This design was run with a modified .lib file in place of the original IHP SG13G2 PDK's. Gate delays, capacitances and power were changed (see the excerpt below), so these are not the results of the original IHP SG13G2. The PDK's .lef, .gds and wire RC files are unchanged.

[src/rtl/mvu_pe_acc_pkg.sv]
// Shared MVAU definitions for the PE accumulator.
// Holds default widths, fold factor, state type and a counter-width helper.
package mvu_pe_acc_pkg;

    // Default adder-tree partial-sum width
    localparam int unsigned MVAU_TDSTI = 4;
    // Default accumulator / output width
    localparam int unsigned MVAU_TDST  = 16;
    // Default synapse fold (partial sums per output)
    localparam int unsigned MVAU_SF    = 8;

    // EMPTY: next accepted beat starts a new fold.
    // ACCUM: a fold is in progress.
    typedef enum logic {
        ST_EMPTY = 1'b0,
        ST_ACCUM = 1'b1
    } acc_state_e;

    // Fold counter width; a fold of one still needs a 1-bit counter.
    function automatic int unsigned cnt_width(input int unsigned sf);
        return (sf > 1) ? $clog2(sf) : 1;
    endfunction

endpackage

[src/rtl/mvu_pe_acc.sv]
// MVU PE accumulator: sums SF popcount partial sums per dot product and
// presents each result through a single-entry valid/ready output buffer.
// Ports:
//   clk, rst_n          clock, synchronous active-low reset
//   in_v, in_add        partial-sum stream (in_add is unsigned popcount)
//   in_rdy              partial sum accepted when in_v && in_rdy
//   out_v, out_acc      completed dot-product sum and its valid
//   out_rdy             downstream accepts out_acc
module mvu_pe_acc
    import mvu_pe_acc_pkg::*;
#(
    parameter int unsigned TDstI = MVAU_TDSTI,
    parameter int unsigned TDst  = MVAU_TDST,
    parameter int unsigned SF    = MVAU_SF
) (
    input  logic             clk,
    input  logic             rst_n,
    input  logic             in_v,
    input  logic [TDstI-1:0] in_add,
    output logic             in_rdy,
    output logic             out_v,
    input  logic             out_rdy,
    output logic [TDst-1:0]  out_acc
);

    localparam int unsigned CW = cnt_width(SF);
    localparam logic [CW-1:0] FCNT_LAST = CW'(SF - 1);

    acc_state_e    r_state;
    acc_state_e    w_state_nxt;
    logic [CW-1:0] r_fcnt;
    logic [TDst-1:0] r_acc;
    logic [TDst-1:0] r_out;
    logic          r_ov;

    logic          w_in_rdy;
    logic          w_accept;
    logic          w_last;
    logic          w_first;
    logic [TDst-1:0] w_add_ext;
    logic [TDst-1:0] w_sum;

    // Single output buffer: free when empty or draining this cycle.
    assign w_in_rdy  = !r_ov || out_rdy;
    assign w_accept  = in_v && w_in_rdy;
    assign w_last    = (r_fcnt == FCNT_LAST);
    assign w_add_ext = TDst'(in_add);

    // First beat of a fold discards whatever acc held before.
    assign w_sum = w_first ? w_add_ext : (r_acc + w_add_ext);

    // State register
    always_ff @(posedge clk) begin
        if (!rst_n) begin
            r_state <= ST_EMPTY;
        end else begin
            r_state <= w_state_nxt;
        end
    end

    // Next-state logic
    always_comb begin
        w_state_nxt = r_state;
        unique case (r_state)
            ST_EMPTY: begin
                if (w_accept && (SF > 1)) begin
                    w_state_nxt = ST_ACCUM;
                end
            end
            ST_ACCUM: begin
                if (w_accept && w_last) begin
                    w_state_nxt = ST_EMPTY;
                end
            end
            default: w_state_nxt = ST_EMPTY;
        endcase
    end

    // State-derived outputs
    always_comb begin
        w_first = 1'b0;
        unique case (r_state)
            ST_EMPTY: w_first = 1'b1;
            ST_ACCUM: w_first = 1'b0;
            default:  w_first = 1'b1;
        endcase
    end

    // Fold counter and running sum
    always_ff @(posedge clk) begin
        if (!rst_n) begin
            r_fcnt <= '0;
            r_acc  <= '0;
        end else if (w_accept) begin
            r_fcnt <= w_last ? '0 : (r_fcnt + CW'(1));
            r_acc  <= w_sum;
        end
    end

    // Output buffer: a final beat refills it in the same edge that a
    // transfer drains it, so back-to-back results see no bubble.
    always_ff @(posedge clk) begin
        if (!rst_n) begin
            r_out <= '0;
            r_ov  <= 1'b0;
        end else if (w_accept && w_last) begin
            r_out <= w_sum;
            r_ov  <= 1'b1;
        end else if (out_rdy) begin
            r_ov  <= 1'b0;
        end
    end

    assign in_rdy  = w_in_rdy;
    assign out_v   = r_ov;
    assign out_acc = r_out;

endmodule

[config.mk]
export PLATFORM = ihp-sg13g2
export DESIGN_NAME = mvu_pe_acc
export DESIGN_NICKNAME = d
export VERILOG_FILES = /design/src/rtl/mvu_pe_acc_pkg.sv /design/src/rtl/mvu_pe_acc.sv
export SDC_FILE = /design/constraint.sdc
export NUM_CORES = 1
export LEC_CHECK = 0
export BUFFER_PORTS_ARGS = -buffer_cell sg13g2_buf_2
export CAP_MARGIN = 20
export CORE_ASPECT_RATIO = 0.6
export CORE_MARGIN = 25
export CORE_UTILIZATION = 55
export CTS_CLUSTER_SIZE = 7
export DETAILED_ROUTE_END_ITERATION = 10
export HOLD_SLACK_MARGIN = 0.1
export LIB_FILES = /design/modified/sg13g2_stdcell_typ_1p20V_25C.lib
export PLACE_DENSITY = 0.78
export SLEW_MARGIN = 20
export SYNTH_ARGS = -nofsm -noshare
export SYNTH_HDL_FRONTEND = slang
export SYNTH_SLANG_ARGS = --single-unit
export TNS_END_PERCENT = 30
[constraint.sdc]
create_clock -name clk -period 1.6 [get_ports clk]
set_clock_uncertainty 0.15 [all_clocks]
set_input_delay 0.08 -clock clk [delete_from_list [all_inputs] [get_ports clk]]
set_output_delay 0.08 -clock clk [all_outputs]
set_load 0.005 [all_outputs]
[ihp-sg13g2_excerpts/config.mk]
# Excerpt of ihp-sg13g2/config.mk
# A value set with ?= is a default, which the design's own settings replace.
export DONT_USE_CELLS += \
sg13g2_lgcp_1 \
sg13g2_sighold \
sg13g2_slgcp_1 \
sg13g2_dfrbp_2
export MIN_ROUTING_LAYER    ?= Metal2
export MAX_ROUTING_LAYER    ?= Metal5
[ihp-sg13g2_excerpts/tech.lef]
# Excerpt of ihp-sg13g2/lef/sg13g2_tech.lef
LAYER Metal1
  TYPE ROUTING ;
  DIRECTION HORIZONTAL ;
  PITCH 0.42 ;
  WIDTH 0.16 ;
END Metal1
LAYER Metal2
  TYPE ROUTING ;
  DIRECTION VERTICAL ;
  PITCH 0.48 ;
  WIDTH 0.20 ;
END Metal2
LAYER Metal3
  TYPE ROUTING ;
  DIRECTION HORIZONTAL ;
  PITCH 0.42 ;
  WIDTH 0.20 ;
END Metal3
LAYER Metal4
  TYPE ROUTING ;
  DIRECTION VERTICAL ;
  PITCH 0.48 ;
  WIDTH 0.20 ;
END Metal4
LAYER Metal5
  TYPE ROUTING ;
  DIRECTION HORIZONTAL ;
  PITCH 0.42 ;
  WIDTH 0.20 ;
END Metal5
# Excerpt of ihp-sg13g2/lef/sg13g2_stdcell.lef
SITE CoreSite
  CLASS CORE ;
  SIZE 0.48 BY 3.78 ;
END CoreSite
[ihp-sg13g2_excerpts/setRC.tcl]
# Excerpt of ihp-sg13g2/setRC.tcl
# kohm/um and pF/um, for estimates until the routed wires are extracted.
set_layer_rc -layer Metal2 -resistance 2.53519E-03 -capacitance 1.69121E-04
set_layer_rc -layer Metal3 -resistance 1.54329E-03 -capacitance 1.82832E-04
set_layer_rc -layer Metal4 -resistance 6.31424E-04 -capacitance 1.66454E-04
set_layer_rc -layer Metal5 -resistance 6.84051E-04 -capacitance 8.57431E-05
set_wire_rc -signal -resistance 2.07259E-03 -capacitance 1.73072E-04
set_wire_rc -clock -resistance 2.48603E-03 -capacitance 1.44812E-04
[ihp-sg13g2_excerpts/modified/cells.lib]
/* modified .lib: these are not the original PDK's values */
/* An excerpt, not the whole library; the values are the modified ones that the flow read. Cells:
   for some kinds of gate, the type with the most instances after synthesis of run 1. It also covers
   part of the worst setup path after layout of run 1. Some of that path's arcs have their delay
   table, with only the index points near the path's slews and loads. Of an arc's conditions, only
   those that set its delay on the path are kept. The other tables are samples, cut to their first
   index points. Other cells, attributes and tables are omitted. */
/* /design/modified/sg13g2_stdcell_typ_1p20V_25C.lib (modified) */
library (sg13g2_stdcell_typ_1p20V_25C) {
  delay_model : table_lookup;
  capacitive_load_unit (1,pf);
  leakage_power_unit : "1pW";
  time_unit : "1ns";
  voltage_unit : "1V";
  nom_voltage : 1.2;
  power_lut_template (POWER_7x7ds1) {
    variable_1 : input_transition_time;
    variable_2 : total_output_net_capacitance;
  }
  lu_table_template (TIMING_DELAY_7x7ds1) {
    variable_1 : input_net_transition;
    variable_2 : total_output_net_capacitance;
  }
  power_lut_template (passive_POWER_7x1ds1) {
    variable_1 : input_transition_time;
  }
  cell (sg13g2_a21oi_1) {
    area : 9.072;
    cell_leakage_power : 143.096;
    pin (Y) {
      direction : "output";
      function : "!((A1*A2)+B1)";
      max_capacitance : 0.3;
      timing () {
        related_pin : "A2";
        timing_sense : negative_unate;
        timing_type : combinational;
        cell_rise (TIMING_DELAY_7x7ds1) {
          index_1 ("0.0186, 0.0966, 0.174");
          index_2 ("0.001, 0.0234");
          values ( \
            "0.0417586, 0.141703", \
            "0.0631746, 0.166924", \
            "0.0761034, 0.188082" \
          );
        }
      }
    }
    pin (A1) {
      direction : "input";
      capacitance : 0.00328517;
    }
    pin (A2) {
      direction : "input";
      capacitance : 0.00332394;
    }
    pin (B1) {
      direction : "input";
      capacitance : 0.00313734;
    }
  }
  cell (sg13g2_and2_1) {
    area : 9.072;
    cell_leakage_power : 250.45;
    pin (X) {
      direction : "output";
      function : "(A*B)";
      max_capacitance : 0.3;
      timing () {
        related_pin : "A";
        timing_sense : positive_unate;
        timing_type : combinational;
        cell_rise (TIMING_DELAY_7x7ds1) {
          index_1 ("0.0186, 0.0966, 0.174");
          index_2 ("0.001, 0.0234, 0.039");
          values ( \
            "0.0662975, 0.135082, 0.178785", \
            "0.0984872, 0.168245, 0.211872", \
            "0.119611, 0.190195, 0.234048" \
          );
        }
      }
    }
    pin (A) {
      direction : "input";
      capacitance : 0.00333075;
    }
    pin (B) {
      direction : "input";
      capacitance : 0.00332232;
    }
  }
  cell (sg13g2_buf_1) {
    area : 7.2576;
    cell_leakage_power : 104.801;
    pin (X) {
      direction : "output";
      function : "A";
      max_capacitance : 0.3;
    }
    pin (A) {
      direction : "input";
      capacitance : 0.00244446;
    }
  }
  cell (sg13g2_buf_2) {
    area : 9.072;
    pin (X) {
      direction : "output";
      function : "A";
      max_capacitance : 0.6;
      timing () {
        related_pin : "A";
        timing_sense : positive_unate;
        timing_type : combinational;
        cell_fall (TIMING_DELAY_7x7ds1) {
          index_1 ("0.0186, 0.0966");
          index_2 ("0.001, 0.0468, 0.078");
          values ( \
            "0.052501, 0.105408, 0.135627", \
            "0.0837027, 0.137728, 0.16802" \
          );
        }
      }
    }
    pin (A) {
      direction : "input";
      capacitance : 0.0028288;
    }
  }
  cell (sg13g2_dfrbpq_1) {
    area : 48.9888;
    cell_leakage_power : 924.034;
    pin (Q) {
      direction : "output";
      function : "IQ";
      max_capacitance : 0.3;
      timing () {
        related_pin : "CLK";
        timing_sense : non_unate;
        timing_type : rising_edge;
        cell_rise (TIMING_DELAY_7x7ds1) {
          index_1 ("0.0186, 0.0966");
          index_2 ("0.001, 0.0234");
          values ( \
            "0.109418, 0.155089", \
            "0.135718, 0.181791" \
          );
        }
      }
    }
    pin (CLK) {
      direction : "input";
      capacitance : 0.00268659;
      internal_power () {
        rise_power (passive_POWER_7x1ds1) {
          index_1 ("0.0186, 0.0966, 0.174");
          values ( \
            "0.00872697, 0.0084218, 0.00844265" \
          );
        }
      }
    }
    pin (D) {
      direction : "input";
      capacitance : 0.00137703;
    }
    pin (RESET_B) {
      direction : "input";
      capacitance : 0.00493406;
    }
    ff (IQ,IQN) {
      clear : "RESET_B'";
      clocked_on : "CLK";
      next_state : "D";
    }
  }
  cell (sg13g2_inv_1) {
    area : 5.4432;
    cell_leakage_power : 74.9738;
    pin (Y) {
      direction : "output";
      function : "!(A)";
      max_capacitance : 0.3;
      timing () {
        related_pin : "A";
        timing_sense : negative_unate;
        timing_type : combinational;
        cell_rise (TIMING_DELAY_7x7ds1) {
          index_1 ("0.0186, 0.0966");
          index_2 ("0.001, 0.0234");
          values ( \
            "0.0135727, 0.056032", \
            "0.02629, 0.0840701" \
          );
        }
      }
    }
    pin (A) {
      direction : "input";
      capacitance : 0.00301082;
    }
  }
  cell (sg13g2_mux2_1) {
    area : 18.144;
    cell_leakage_power : 327.631;
    pin (X) {
      direction : "output";
      function : "(!S*A0)+(S*A1)";
      max_capacitance : 0.3;
      timing () {
        related_pin : "S";
        timing_sense : negative_unate;
        timing_type : combinational;
        when : "(A0 * !A1)";
        cell_fall (TIMING_DELAY_7x7ds1) {
          index_1 ("0.0186, 0.0966");
          index_2 ("0.001, 0.0234, 0.039");
          values ( \
            "0.0970249, 0.143279, 0.168568", \
            "0.120394, 0.166598, 0.191972" \
          );
        }
      }
    }
    pin (A0) {
      direction : "input";
      capacitance : 0.00316983;
    }
    pin (A1) {
      direction : "input";
      capacitance : 0.00328846;
    }
    pin (S) {
      direction : "input";
      capacitance : 0.00575735;
    }
  }
  cell (sg13g2_nand2_1) {
    area : 7.2576;
    cell_leakage_power : 76.3709;
    pin (Y) {
      direction : "output";
      function : "!(A*B)";
      max_capacitance : 0.3;
      internal_power () {
        related_pin : "B";
        rise_power (POWER_7x7ds1) {
          index_1 ("0.0186, 0.0966");
          index_2 ("0.001, 0.0234, 0.039");
          values ( \
            "0.00195651, 0.00210449, 0.00207974", \
            "0.0018035, 0.00196796, 0.00197317" \
          );
        }
      }
    }
    pin (A) {
      direction : "input";
      capacitance : 0.00380943;
    }
    pin (B) {
      direction : "input";
      capacitance : 0.00393112;
    }
  }
  cell (sg13g2_nand3_1) {
    area : 9.072;
    pin (Y) {
      direction : "output";
      function : "!(A*B*C)";
      max_capacitance : 0.3;
      timing () {
        related_pin : "B";
        timing_sense : negative_unate;
        timing_type : combinational;
        cell_rise (TIMING_DELAY_7x7ds1) {
          index_1 ("0.0186, 0.0966");
          index_2 ("0.001, 0.0234, 0.039");
          values ( \
            "0.0251066, 0.079131, 0.115959", \
            "0.0484899, 0.11596, 0.153782" \
          );
        }
      }
    }
    pin (A) {
      direction : "input";
      capacitance : 0.0038013;
    }
    pin (B) {
      direction : "input";
      capacitance : 0.00397253;
    }
    pin (C) {
      direction : "input";
      capacitance : 0.0039325;
    }
  }
  cell (sg13g2_nor2_1) {
    area : 7.2576;
    cell_leakage_power : 122.727;
    pin (Y) {
      direction : "output";
      function : "!(A+B)";
      max_capacitance : 0.3;
      timing () {
        related_pin : "A";
        timing_sense : negative_unate;
        timing_type : combinational;
        cell_rise (TIMING_DELAY_7x7ds1) {
          index_1 ("0.0186, 0.0966");
          index_2 ("0.001, 0.0234");
          values ( \
            "0.0289441, 0.119313", \
            "0.0452713, 0.140788" \
          );
        }
      }
    }
    pin (A) {
      direction : "input";
      capacitance : 0.00407451;
    }
    pin (B) {
      direction : "input";
      capacitance : 0.00391154;
    }
  }
  cell (sg13g2_o21ai_1) {
    area : 9.072;
    cell_leakage_power : 219.087;
    pin (Y) {
      direction : "output";
      function : "!((A1+A2)*B1)";
      max_capacitance : 0.3;
      timing () {
        related_pin : "A2";
        timing_sense : negative_unate;
        timing_type : combinational;
        cell_fall (TIMING_DELAY_7x7ds1) {
          index_1 ("0.174, 0.3294, 0.6408");
          index_2 ("0.001, 0.0234");
          values ( \
            "0.0617225, 0.162075", \
            "0.0740475, 0.200251", \
            "0.0868421, 0.257833" \
          );
        }
      }
    }
    pin (A1) {
      direction : "input";
      capacitance : 0.00364127;
    }
    pin (A2) {
      direction : "input";
      capacitance : 0.00360785;
    }
    pin (B1) {
      direction : "input";
      capacitance : 0.0034664;
    }
  }
  cell (sg13g2_or2_1) {
    area : 9.072;
    cell_leakage_power : 156.257;
    pin (X) {
      direction : "output";
      function : "(A+B)";
      max_capacitance : 0.3;
    }
    pin (A) {
      direction : "input";
      capacitance : 0.00360437;
    }
    pin (B) {
      direction : "input";
      capacitance : 0.0033538;
    }
  }
  cell (sg13g2_or4_1) {
    area : 14.5152;
    pin (X) {
      direction : "output";
      function : "(A+B+C+D)";
      max_capacitance : 0.3;
      timing () {
        related_pin : "D";
        timing_sense : positive_unate;
        timing_type : combinational;
        cell_fall (TIMING_DELAY_7x7ds1) {
          index_1 ("0.0186, 0.0966");
          index_2 ("0.001, 0.0234");
          values ( \
            "0.157603, 0.254732", \
            "0.186565, 0.28409" \
          );
        }
      }
    }
    pin (A) {
      direction : "input";
      capacitance : 0.00377826;
    }
    pin (B) {
      direction : "input";
      capacitance : 0.00364584;
    }
    pin (C) {
      direction : "input";
      capacitance : 0.00359801;
    }
    pin (D) {
      direction : "input";
      capacitance : 0.00347814;
    }
  }
  cell (sg13g2_tiehi) {
    area : 7.2576;
    cell_leakage_power : 99.8737;
    pin (L_HI) {
      direction : "output";
      function : "1";
    }
  }
  cell (sg13g2_xnor2_1) {
    area : 14.5152;
    cell_leakage_power : 350.581;
    pin (Y) {
      direction : "output";
      function : "!(A^B)";
      max_capacitance : 0.3;
      timing () {
        related_pin : "A";
        timing_sense : non_unate;
        timing_type : combinational;
        cell_rise (TIMING_DELAY_7x7ds1) {
          index_1 ("0.0186, 0.0966");
          index_2 ("0.001, 0.0234, 0.039");
          values ( \
            "0.0467806, 0.160317, 0.237658", \
            "0.0704665, 0.187981, 0.265636" \
          );
        }
      }
      internal_power () {
        related_pin : "B";
        rise_power (POWER_7x7ds1) {
          index_1 ("0.0186, 0.0966");
          index_2 ("0.001, 0.0234");
          values ( \
            "0.00644327, 0.0064165", \
            "0.00617015, 0.00629785" \
          );
        }
      }
    }
    pin (A) {
      direction : "input";
      capacitance : 0.00567801;
    }
    pin (B) {
      direction : "input";
      capacitance : 0.00513919;
    }
  }
}
(results with the modified .lib)
# ---- Cells and area after synthesis of run 1, for the excerpt's cell types
# cell_type n area_um2
set synth_cells_by_type {}
lappend synth_cells_by_type {dfrbpq_1 37 1812.6}
lappend synth_cells_by_type {nand2_1 34 246.8}
lappend synth_cells_by_type {o21ai_1 21 190.5}
lappend synth_cells_by_type {nor2_1 19 137.9}
lappend synth_cells_by_type {a21oi_1 15 136.1}
lappend synth_cells_by_type {xnor2_1 14 203.2}
lappend synth_cells_by_type {nand3_1 14 127.0}
lappend synth_cells_by_type {inv_1 12 65.3}
lappend synth_cells_by_type {and2_1 9 81.6}
lappend synth_cells_by_type {buf_1 8 58.1}
lappend synth_cells_by_type {mux2_1 7 127.0}
lappend synth_cells_by_type {or2_1 4 36.3}
lappend synth_cells_by_type {buf_2 3 27.2}
lappend synth_cells_by_type {or4_1 1 14.5}
lappend synth_cells_by_type {tiehi 1 7.3}
lappend synth_cells_by_type {{other types (18)} 52 624.0}
lappend synth_cells_by_type {{all cells} 251 3895.3}

# ---- Slew, load and delay along the final worst setup path of run 1
# Loads are pin plus wire capacitance. Wire resistance can move a delay away from a plain table lookup.
dict set report layout_path_start {
  path_kind {input -> register}
  input_arrival_ns 0.0800
}
# cell_type arc edges input_wire_delay_ns input_slew_ns fanout load_pF cell_delay_ns
set layout_path_arcs {}
lappend layout_path_arcs {dlygate4sd3_1 A->X fall->fall 0.0000 0.0001 1 0.0063 0.3157}
lappend layout_path_arcs {buf_2 A->X fall->fall 0.0001 0.0394 5 0.0248 0.0882}
lappend layout_path_arcs {a22oi_1 A2->Y fall->rise 0.0003 0.0430 5 0.0246 0.1590}
lappend layout_path_arcs {o21ai_1 A2->Y rise->fall 0.0003 0.1782 2 0.0082 0.0943}
lappend layout_path_arcs {a21oi_1 A2->Y fall->rise 0.0000 0.0610 1 0.0064 0.0782}
lappend layout_path_arcs {mux2_1 S->X rise->fall 0.0000 0.0612 3 0.0209 0.1506}
lappend layout_path_arcs {or4_1 D->X fall->fall 0.0003 0.0628 1 0.0051 0.1918}
lappend layout_path_arcs {nand3_1 B->Y fall->rise 0.0000 0.0553 1 0.0024 0.0399}
lappend layout_path_arcs {dlygate4sd3_1 A->X rise->rise 0.0000 0.0331 1 0.0034 0.3105}
dict set report layout_capture {
  arrival_time_ns 1.5095
  t_required_ns 1.5587
  slack_ns 0.0491
}

(results with the modified .lib)
==> results of run 1 <==
[where the power goes]
group	switching, mW	total, mW	internal, mW
clock network	0.219	0.418	0.198
registers	0.0132	1.01	1.00
logic	0.0822	0.125	0.0424
total	0.315	1.56	1.24
[registers in the layout, indices dropped and copies added, names as in the netlist]
register and cells:
r_fcnt 3, out_acc 16, r_acc 16, r_state 1, out_v 1
[repair_timing]
action,in CTS,in global routing
hold buffers,23,0
setup endpoints to repair,0,1
hold endpoints to repair,25,0
resized for setup,0,1
[cell families after synthesis]
| family | count (synthesis) |
|---|---|
| AOI/OAI and AO/OA | 50 |
| xor gates and xnor gates | 19 |
| buffers and inverters | 25 |
| DFF | 37 |
| muxes | 7 |
| other | 1 |
| and+or+nand+nor | 112 |
[routing by layer]
layer   track usage  share of wire  up-vias
Metal5            0              0        -
Metal4            0          0.024        0
Metal3        0.104           0.48       47
Metal2        0.145           0.50      877
Metal1            -              -     1049
[per-stage QoR]
| step | cells | power, mW | setup slack, ps | cell area [sq um] |
|---|---|---|---|---|
| 2_1_floorplan | 287 | 1.10 | 478 | 4160 |
| 3_3_place_gp | 314 | 1.13 | 290 | 4370 |
| 3_5_place_dp | 314 | 1.13 | 258 | 4370 |
| 4_1_cts | 349 | 1.56 | 90.8 | 4910 |
| 5_1_grt | 349 | 1.62 | 5.42 | 4910 |
| 6_report | 349 | 1.56 | 49.1 | 4910 |
[critical path: stages]
cell	delay, ps
dlygate4sd3_1	320
buf_2	90
a22oi_1	160
o21ai_1	90
a21oi_1	80
mux2_1	150
or4_1	190
nand3_1	40
dlygate4sd3_1	310
[final timing paths]
check        startpoint         to  slack, ps  cells after the start
max           in_add[1]   r_acc[3]         50                      9
min           r_acc[13]  r_acc[13]        100                      2
max reg2reg    r_acc[1]   r_acc[3]        160                      7
min reg2reg   r_acc[13]  r_acc[13]        100                      2
[area by class of cell]
class                   count  area [sq um]
flip-flops and latches     37          1810
multi-input cells         188          1890
fillers                   299          1620
clock buffers              12           158
inverters                  12          65.3
repair buffers             63           717
tie cells                  37           269
[synthesized netlist by cell type]
cell       n
a21o_1     4
a21oi_1   15
a221oi_1   5
a22oi_1    5
and2_1     9
and3_1     1
buf_1      8
buf_2      3
buf_4      1
buf_8      1
dfrbpq_1  37
inv_1     12
mux2_1     7
nand2_1   34
nand2b_1   3
nand2b_2   1
nand3_1   14
nand3b_1   3
nand4_1    3
nor2_1    19
nor2_2     1
nor2b_1    2
nor3_1     9
nor4_1     4
nor4_2     1
o21ai_1   21
or2_1      4
or2_2      2
or3_1      1
or4_1      1
tiehi      1
xnor2_1   14
xor2_1     5
==> flow_summary.yaml, run 1 <==
timing:
  min_period_ps: 1550
  drv_fanout: 0
  hold_viol: 0
  setup_viol: 0
  rsz0062_at_grt: "no"
  timing.fmax_mhz: 645
  finalMaxSlewViolations: 0
  timing.hold.ws_ps: 103
  worst_pin_slew_ps: 282
  relSlewSlack: 0.888
  post-route-period-util: 0.969
  finalSetupTns_ps: 0
route:
  metal3_length_mm: 3.69
  metal2_length_mm: 3.83
  routedWlPerCell_um: 22.1
  final_antenna_net_count: 0
  drc: 0
  wl_metal4_um: 182
  num_vias: 1973
  first_pass_iters: 4
  drtIter0Drc: 118
  drt-total-wl_mm: 7.70
  routed_via_density: 5.65
clocking:
  root_buffer: "buf_4"
  clock_path_buffers: 2
  htree_num_levels: 3
  cts_setup_buffers: 0
  clk_pin_slew_worst_paths_ps: 30
  cts_tree: "built"
  clock_sinks: 37
  cts_buffers: 9
  clk_latency_ps: 200
die:
  die_w_um: 159
  rows: 16
  fp.dieArea_sq_um: 18300
  io_pins: 26
  taps: 0
  die_y_um: 115
  initial_core_util: 0.596
  core_area_sq_um: 6530
worst_setup_path:
  arrival_ps: 1510
  critPathLaunchType: "input port"
  crit_fanout: 5
  path_class: "input port to flop"
  cp.required_ps: 1560
  crit_path_end_kind: "flop"
power:
  vdd_drop_max_uv: 2730
  p_per_area_nw_per_um2: 317
  p_leak_nw: 200
synthesis:
  netlist_instances: 251
  synth_xor_area_frac: 0.0708
  yosysWarnings: 1
  yosysTopAreaCell: "dfrbpq_1"
  synth_compound_area_frac: 0.129
  synth_top_area_share: 0.465
  ys_seq_elements: 37
  yosys.area_share.simple: 0.252
  synth.mux.area_fraction: 0.0326
  avgSynthCellArea_sq_um: 15.5
  netlist_top_cells_area: "dfrbpq_1 47%, nand2_1 6.3%, xnor2_1 5.2%"
  synth.distinct_cells: 33
  synth_comb_area_leader: "simple AND/OR/NAND/NOR gates"
  ys_seq_area_frac: 0.465
  syn_area_sq_um: 3900
global_route:
  grt_start_max_net_pins: 9
  grt_use_total: 0.0608
  grt_pass1_vias: 2095
  grt-ovfl-total: 0
  grt_first_pass_wirelength_mm: 12.6
  antenna_found_initial: 0
min_path:
  min_path_type: "flop to flop"
placed_design:
  io_buffers: 25
  place_congestion: 0.490
  hpwl_mm: 5.68
final_layout:
  nets: 356
  drive_above_1_share: 0.129
  final_cell_mix: "37 x dfrbpq_1, 37 x tiehi, 34 x nand2_1"
  fin_util: 0.751
  area_growth_pct: 26.0
  diodes: 0
flow_run:
  max_cap_viol_count: 0
outcome:
  status: "finished clean"
Power figures use the tool's default switching activity.
==> run 2: changes to the inputs <==
- SLEW_MARGIN: 20 -> unset
- clock period: 1.6 -> 1.7 ns (I/O delays scaled with it)
(results with the modified .lib)
==> run 2 against run 1 <==
Sequential power down 6%. Cell count decreased by 0.29%. Register-to-register slack better by 110 ps. Sequential cell count is the same. Critical path depth is 1 lower. Clock-buffer cell count unchanged. Worst hold slack got worse by 5.2 ps. Utilization down 0.17 points. Cell area is 0.22% lower. Via count is 2.7% higher. First-iteration DRC count is 21% higher.
==> flow_summary.yaml, run 2 (synthesis gave the netlist of run 1 again) <==
outcome:
  status: "finished clean"
route:
  final_antenna_net_count: 0
  routedWlPerCell_um: 23.1
  metal2_length_mm: 3.71
  first_pass_iters: 4
  num_vias: 2027
  metal3_length_mm: 3.91
  drt-total-wl_mm: 8.03
  drtIter0Drc: 143
  routed_via_density: 5.82
  drc: 0
  wl_metal4_um: 367
power:
  p_per_area_nw_per_um2: 299
  p_leak_nw: 205
  vdd_drop_max_uv: 3890
timing:
  hold_viol: 0
  drv_fanout: 0
  setup_viol: 0
  min_period_ps: 1570
  timing.fmax_mhz: 637
  finalMaxSlewViolations: 0
  relSlewSlack: 0.900
  finalSetupTns_ps: 0
  rsz0062_at_grt: "no"
  post-route-period-util: 0.923
  worst_pin_slew_ps: 251
die:
  die_y_um: 115
  io_pins: 26
  initial_core_util: 0.596
  taps: 0
  rows: 16
  die_w_um: 159
  core_area_sq_um: 6530
  fp.dieArea_sq_um: 18300
global_route:
  antenna_found_initial: 0
  grt_pass1_vias: 2071
  grt_first_pass_wirelength_mm: 12.9
  grt_start_max_net_pins: 9
  grt_use_total: 0.0623
  grt-ovfl-total: 0
worst_setup_path:
  rr_endpoint: "out_acc[5]"
  cp.required_ps: 1650
  crit_fanout: 8
  arrival_ps: 1520
  rr_startpoint: "out_v"
  startpoint: "out_rdy"
  r2r_slack_ps: 270
  critPathLaunchType: "input port"
  reg2regPathDepth: 6
  crit_path_end_kind: "flop"
  critPathCapture: "out_acc[5]"
  path_class: "input port to flop"
flow_run:
  max_cap_viol_count: 0
clocking:
  clock_sinks: 37
  hold_buffers: 23
  clock_path_buffers: 2
  cts_buffers: 9
  root_buffer: "buf_4"
  cts_tree: "built"
  clk_latency_ps: 190
  post_cts_resized: 0
  clk_pin_slew_worst_paths_ps: 40
  htree_num_levels: 3
  cts_setup_buffers: 0
final_layout:
  nets: 355
  fillers: 292
  fin_util: 0.750
  diodes: 0
  drive_above_1_share: 0.124
  area_growth_pct: 25.7
  final_cell_mix: "37 x dfrbpq_1, 37 x tiehi, 34 x nand2_1"
min_path:
  min_path_type: "flop to flop"
placed_design:
  hpwl_mm: 6.03
  place_congestion: 0.484
  io_buffers: 25
run 2: cell count changes in the layout (fill, tap and decap cells not counted), sizes merged:
cell / previous run / this run
buf: 52 / 51
run 2: area by class of cell:
cell class | count | area (sq um) | area share
Sequential cell | 37 | 1810 | 0.370
Inverter | 12 | 65.3 | 0.0133
Multi-Input combinational cell | 188 | 1890 | 0.385
Tie cell | 37 | 269 | 0.0548
Clock buffer | 12 | 158 | 0.0322
Timing Repair Buffer | 62 | 706 | 0.144
run 2: worst max-delay path, stage by stage:
cell and delay [ps]:
dlygate4sd3_1 300, buf_2 60, nand2b_1 90, and2_1 220, and3_1 280, nand3_1 220, buf_1 170, o21ai_1 110
run 2: routing by layer:
layer | vias to the layer above | track usage | part of all wire
Metal2 | 901 | 0.146 | 0.46
Metal5 | - | 0.00132 | 0.0056
Metal4 | 6 | 0.00130 | 0.046
Metal3 | 76 | 0.106 | 0.49
Metal1 | 1044 | - | -
run 2: where the power goes:
| group | switching (mW) | internal [mW] | total [mW] |
|---|---|---|---|
| sequential | 0.0114 | 0.943 | 0.954 |
| clock | 0.207 | 0.187 | 0.394 |
| combinational | 0.0783 | 0.0397 | 0.118 |
| total | 0.297 | 1.17 | 1.47 |
run 2: worst min path at each step:
stage | start | to | cells past startpoint
after floorplan | in_add[3] | r_acc[3] | 2
after global placement | out_acc[10] | out_acc[10] | 2
after detailed placement | out_acc[10] | out_acc[10] | 2
after CTS | out_acc[2] | out_acc[2] | 2
after global routing | out_acc[2] | out_acc[2] | 2
final | out_acc[3] | out_acc[3] | 2
run 2: per-stage QoR:
| stage | setup WS (ps) | instances | total power, mW | cell area, sq um | hold WS [ps] |
|---|---|---|---|---|---|
| finish | 130 | 348 | 1.47 | 4900 | 98.3 |
| global route | 61.5 | 348 | 1.52 | 4900 | 117 |
| CTS | 153 | 348 | 1.47 | 4900 | 101 |
| detailed placement | 270 | 313 | 1.07 | 4360 | 52.0 |
| global placement | 354 | 313 | 1.07 | 4360 | 48.3 |
| floorplan | 578 | 287 | 1.04 | 4160 | 29.6 |
==> run 3: changes to the inputs <==
- CORE_UTILIZATION: 55 -> 35
- PLACE_DENSITY: 0.78 -> 0.54
- clock period: 1.7 -> 1.5 ns (I/O delays scaled with it)
(results with the modified .lib)
==> run 3 against run 2 <==
Sequential power is 13% higher. Total power is 14% higher. Clock power is 16% higher. Critical endpoint is now r_acc[0].
==> flow_summary.yaml, run 3 (synthesis gave the netlist of run 1 again) <==
global_route:
  grt_start_max_net_pins: 9
  grt_use_total: 0.0443
  grt_first_pass_wirelength_mm: 12.2
  grt_pass1_vias: 2039
  grt-ovfl-total: 0
  antenna_found_initial: 0
worst_setup_path:
  critPathCapture: "r_acc[0]"
  reg2regPathDepth: 7
  startpoint: "out_rdy"
  cp.required_ps: 1470
  cpMaxStageDelayCell: "dlygate4sd3_1"
  r2r_slack_ps: 190
  path_class: "input port to flop"
  critPathLaunchType: "input port"
  cpMostUsedCell: "dlygate4sd3_1"
  crit_family: "buffers and inverters"
  crit_path_end_kind: "flop"
  arrival_ps: 1400
  path_depth: 9
  cp_cell_sequence: "dlygate4sd3_1 -> buf_2 -> nand2b_1 -> and2_1 -> buf_1 -> mux2_1 -> a22oi_1 -> nor2_1 -> dlygate4sd3_1"
  rr_endpoint: "r_acc[0]"
  critPathMaxStageDelay_ps: 320
  rr_startpoint: "out_v"
  crit_fanout: 6
  path_buf_inv: 4
die:
  die_w_um: 186
  taps: 0
  die_y_um: 132
  core_area_sq_um: 10700
  fp.dieArea_sq_um: 24500
  io_pins: 26
  initial_core_util: 0.363
  rows: 21
final_layout:
  area_growth_pct: 26.3
  multi_input_comb_area_sq_um: 1890
  final_cell_mix: "37 x dfrbpq_1, 37 x tiehi, 34 x nand2_1"
  diodes: 0
  fillers: 692
  drive_above_1_share: 0.128
  nets: 358
  seqCellArea_sq_um: 1810
route:
  routed_via_density: 5.45
  num_vias: 1913
  drtIter0Drc: 114
  final_antenna_net_count: 0
  drt-total-wl_mm: 7.70
  first_pass_iters: 4
  metal3_length_mm: 3.99
  metal2_length_mm: 3.61
  routedWlPerCell_um: 21.9
  drc: 0
  wl_metal4_um: 107
placed_design:
  place_congestion: 0.504
  hpwl_mm: 5.84
  io_buffers: 25
power:
  vdd_drop_max_uv: 5180
  p_per_area_nw_per_um2: 340
  p_leak_nw: 628
timing:
  rsz0062_at_grt: "no"
  relSlewSlack: 0.895
  finalSetupTns_ps: 0
  min_period_ps: 1430
  post-route-period-util: 0.953
  hold_viol: 0
  timing.hold.ws_ps: 103
  drv_fanout: 0
  timing.fmax_mhz: 699
  setup_viol: 0
  finalMaxSlewViolations: 0
  worst_pin_slew_ps: 263
clocking:
  clk_pin_slew_worst_paths_ps: 40
  cts_setup_buffers: 0
  clk_latency_ps: 200
  htree_num_levels: 3
  cts_buffers: 9
  root_buffer: "buf_4"
  clock_sinks: 37
  cts_tree: "built"
  clock_path_buffers: 2
flow_run:
  max_cap_viol_count: 0
outcome:
  status: "finished clean"
min_path:
  min_path_type: "flop to flop"
==> run 3: through the flow <==
step / setup slack (ps) / power (mW) / utilization / instance area (sq um) / instances
global route: 26.2 / 1.75 / 0.458 / 4920 / 351
floorplan: 378 / 1.18 / - / 4160 / 287
detailed placement: 230 / 1.21 / 0.410 / 4400 / 317
global placement: 259 / 1.21 / 0.410 / 4400 / 317
CTS: 77.5 / 1.69 / 0.458 / 4920 / 351
finish: 70.1 / 1.67 / 0.458 / 4920 / 351
==> run 3: worst min-delay path by stage <==
stage,start,endpoint,slack [ps],depth (start not counted)
finish,r_acc[13],r_acc[13],100,2
global route,out_acc[15],out_acc[15],120,2
CTS,out_acc[15],out_acc[15],110,2
detailed placement,out_acc[13],out_acc[13],50,2
global placement,out_acc[8],out_acc[8],50,2
floorplan,in_add[3],r_acc[3],20,2
==> run 3: power by group <==
group          switching, mW  total, mW  internal, mW
sequential            0.0143       1.08          1.07
combinational         0.0867      0.133        0.0465
clock                  0.245      0.457         0.212
==> run 3: repair_timing <==
action | CTS | global route
gates resized for setup | 0 | 0
hold buffers | 22 | 0
hold endpoints to repair | 25 | 0
==> run 3: area by class of cell <==
| class | instances | area share |
|---|---|---|
| multi-input combinational | 188 | 0.384 |
| sequential | 37 | 0.368 |
| timing repair buffer | 65 | 0.148 |
| tie | 37 | 0.0546 |
| clock buffer | 12 | 0.0321 |
| inverter | 12 | 0.0133 |
==> run 3: layer usage <==
layer   part of all wire  global-route usage  up-vias
Metal5                 0                   0        -
Metal4             0.014                   0        0
Metal3              0.52              0.0865       20
Metal2              0.47              0.0906      838
Metal1                 -                   -     1055
==> run 3: worst min-delay path, delay by kind of cell, from the launching register on <==
| kind | cells | cell delay, ps |
|---|---|---|
| flip-flops | 1 | 150 |
| AND/OR/NAND/NOR | 1 | 40 |
| AO/OA/AOI/OAI | 1 | 40 |
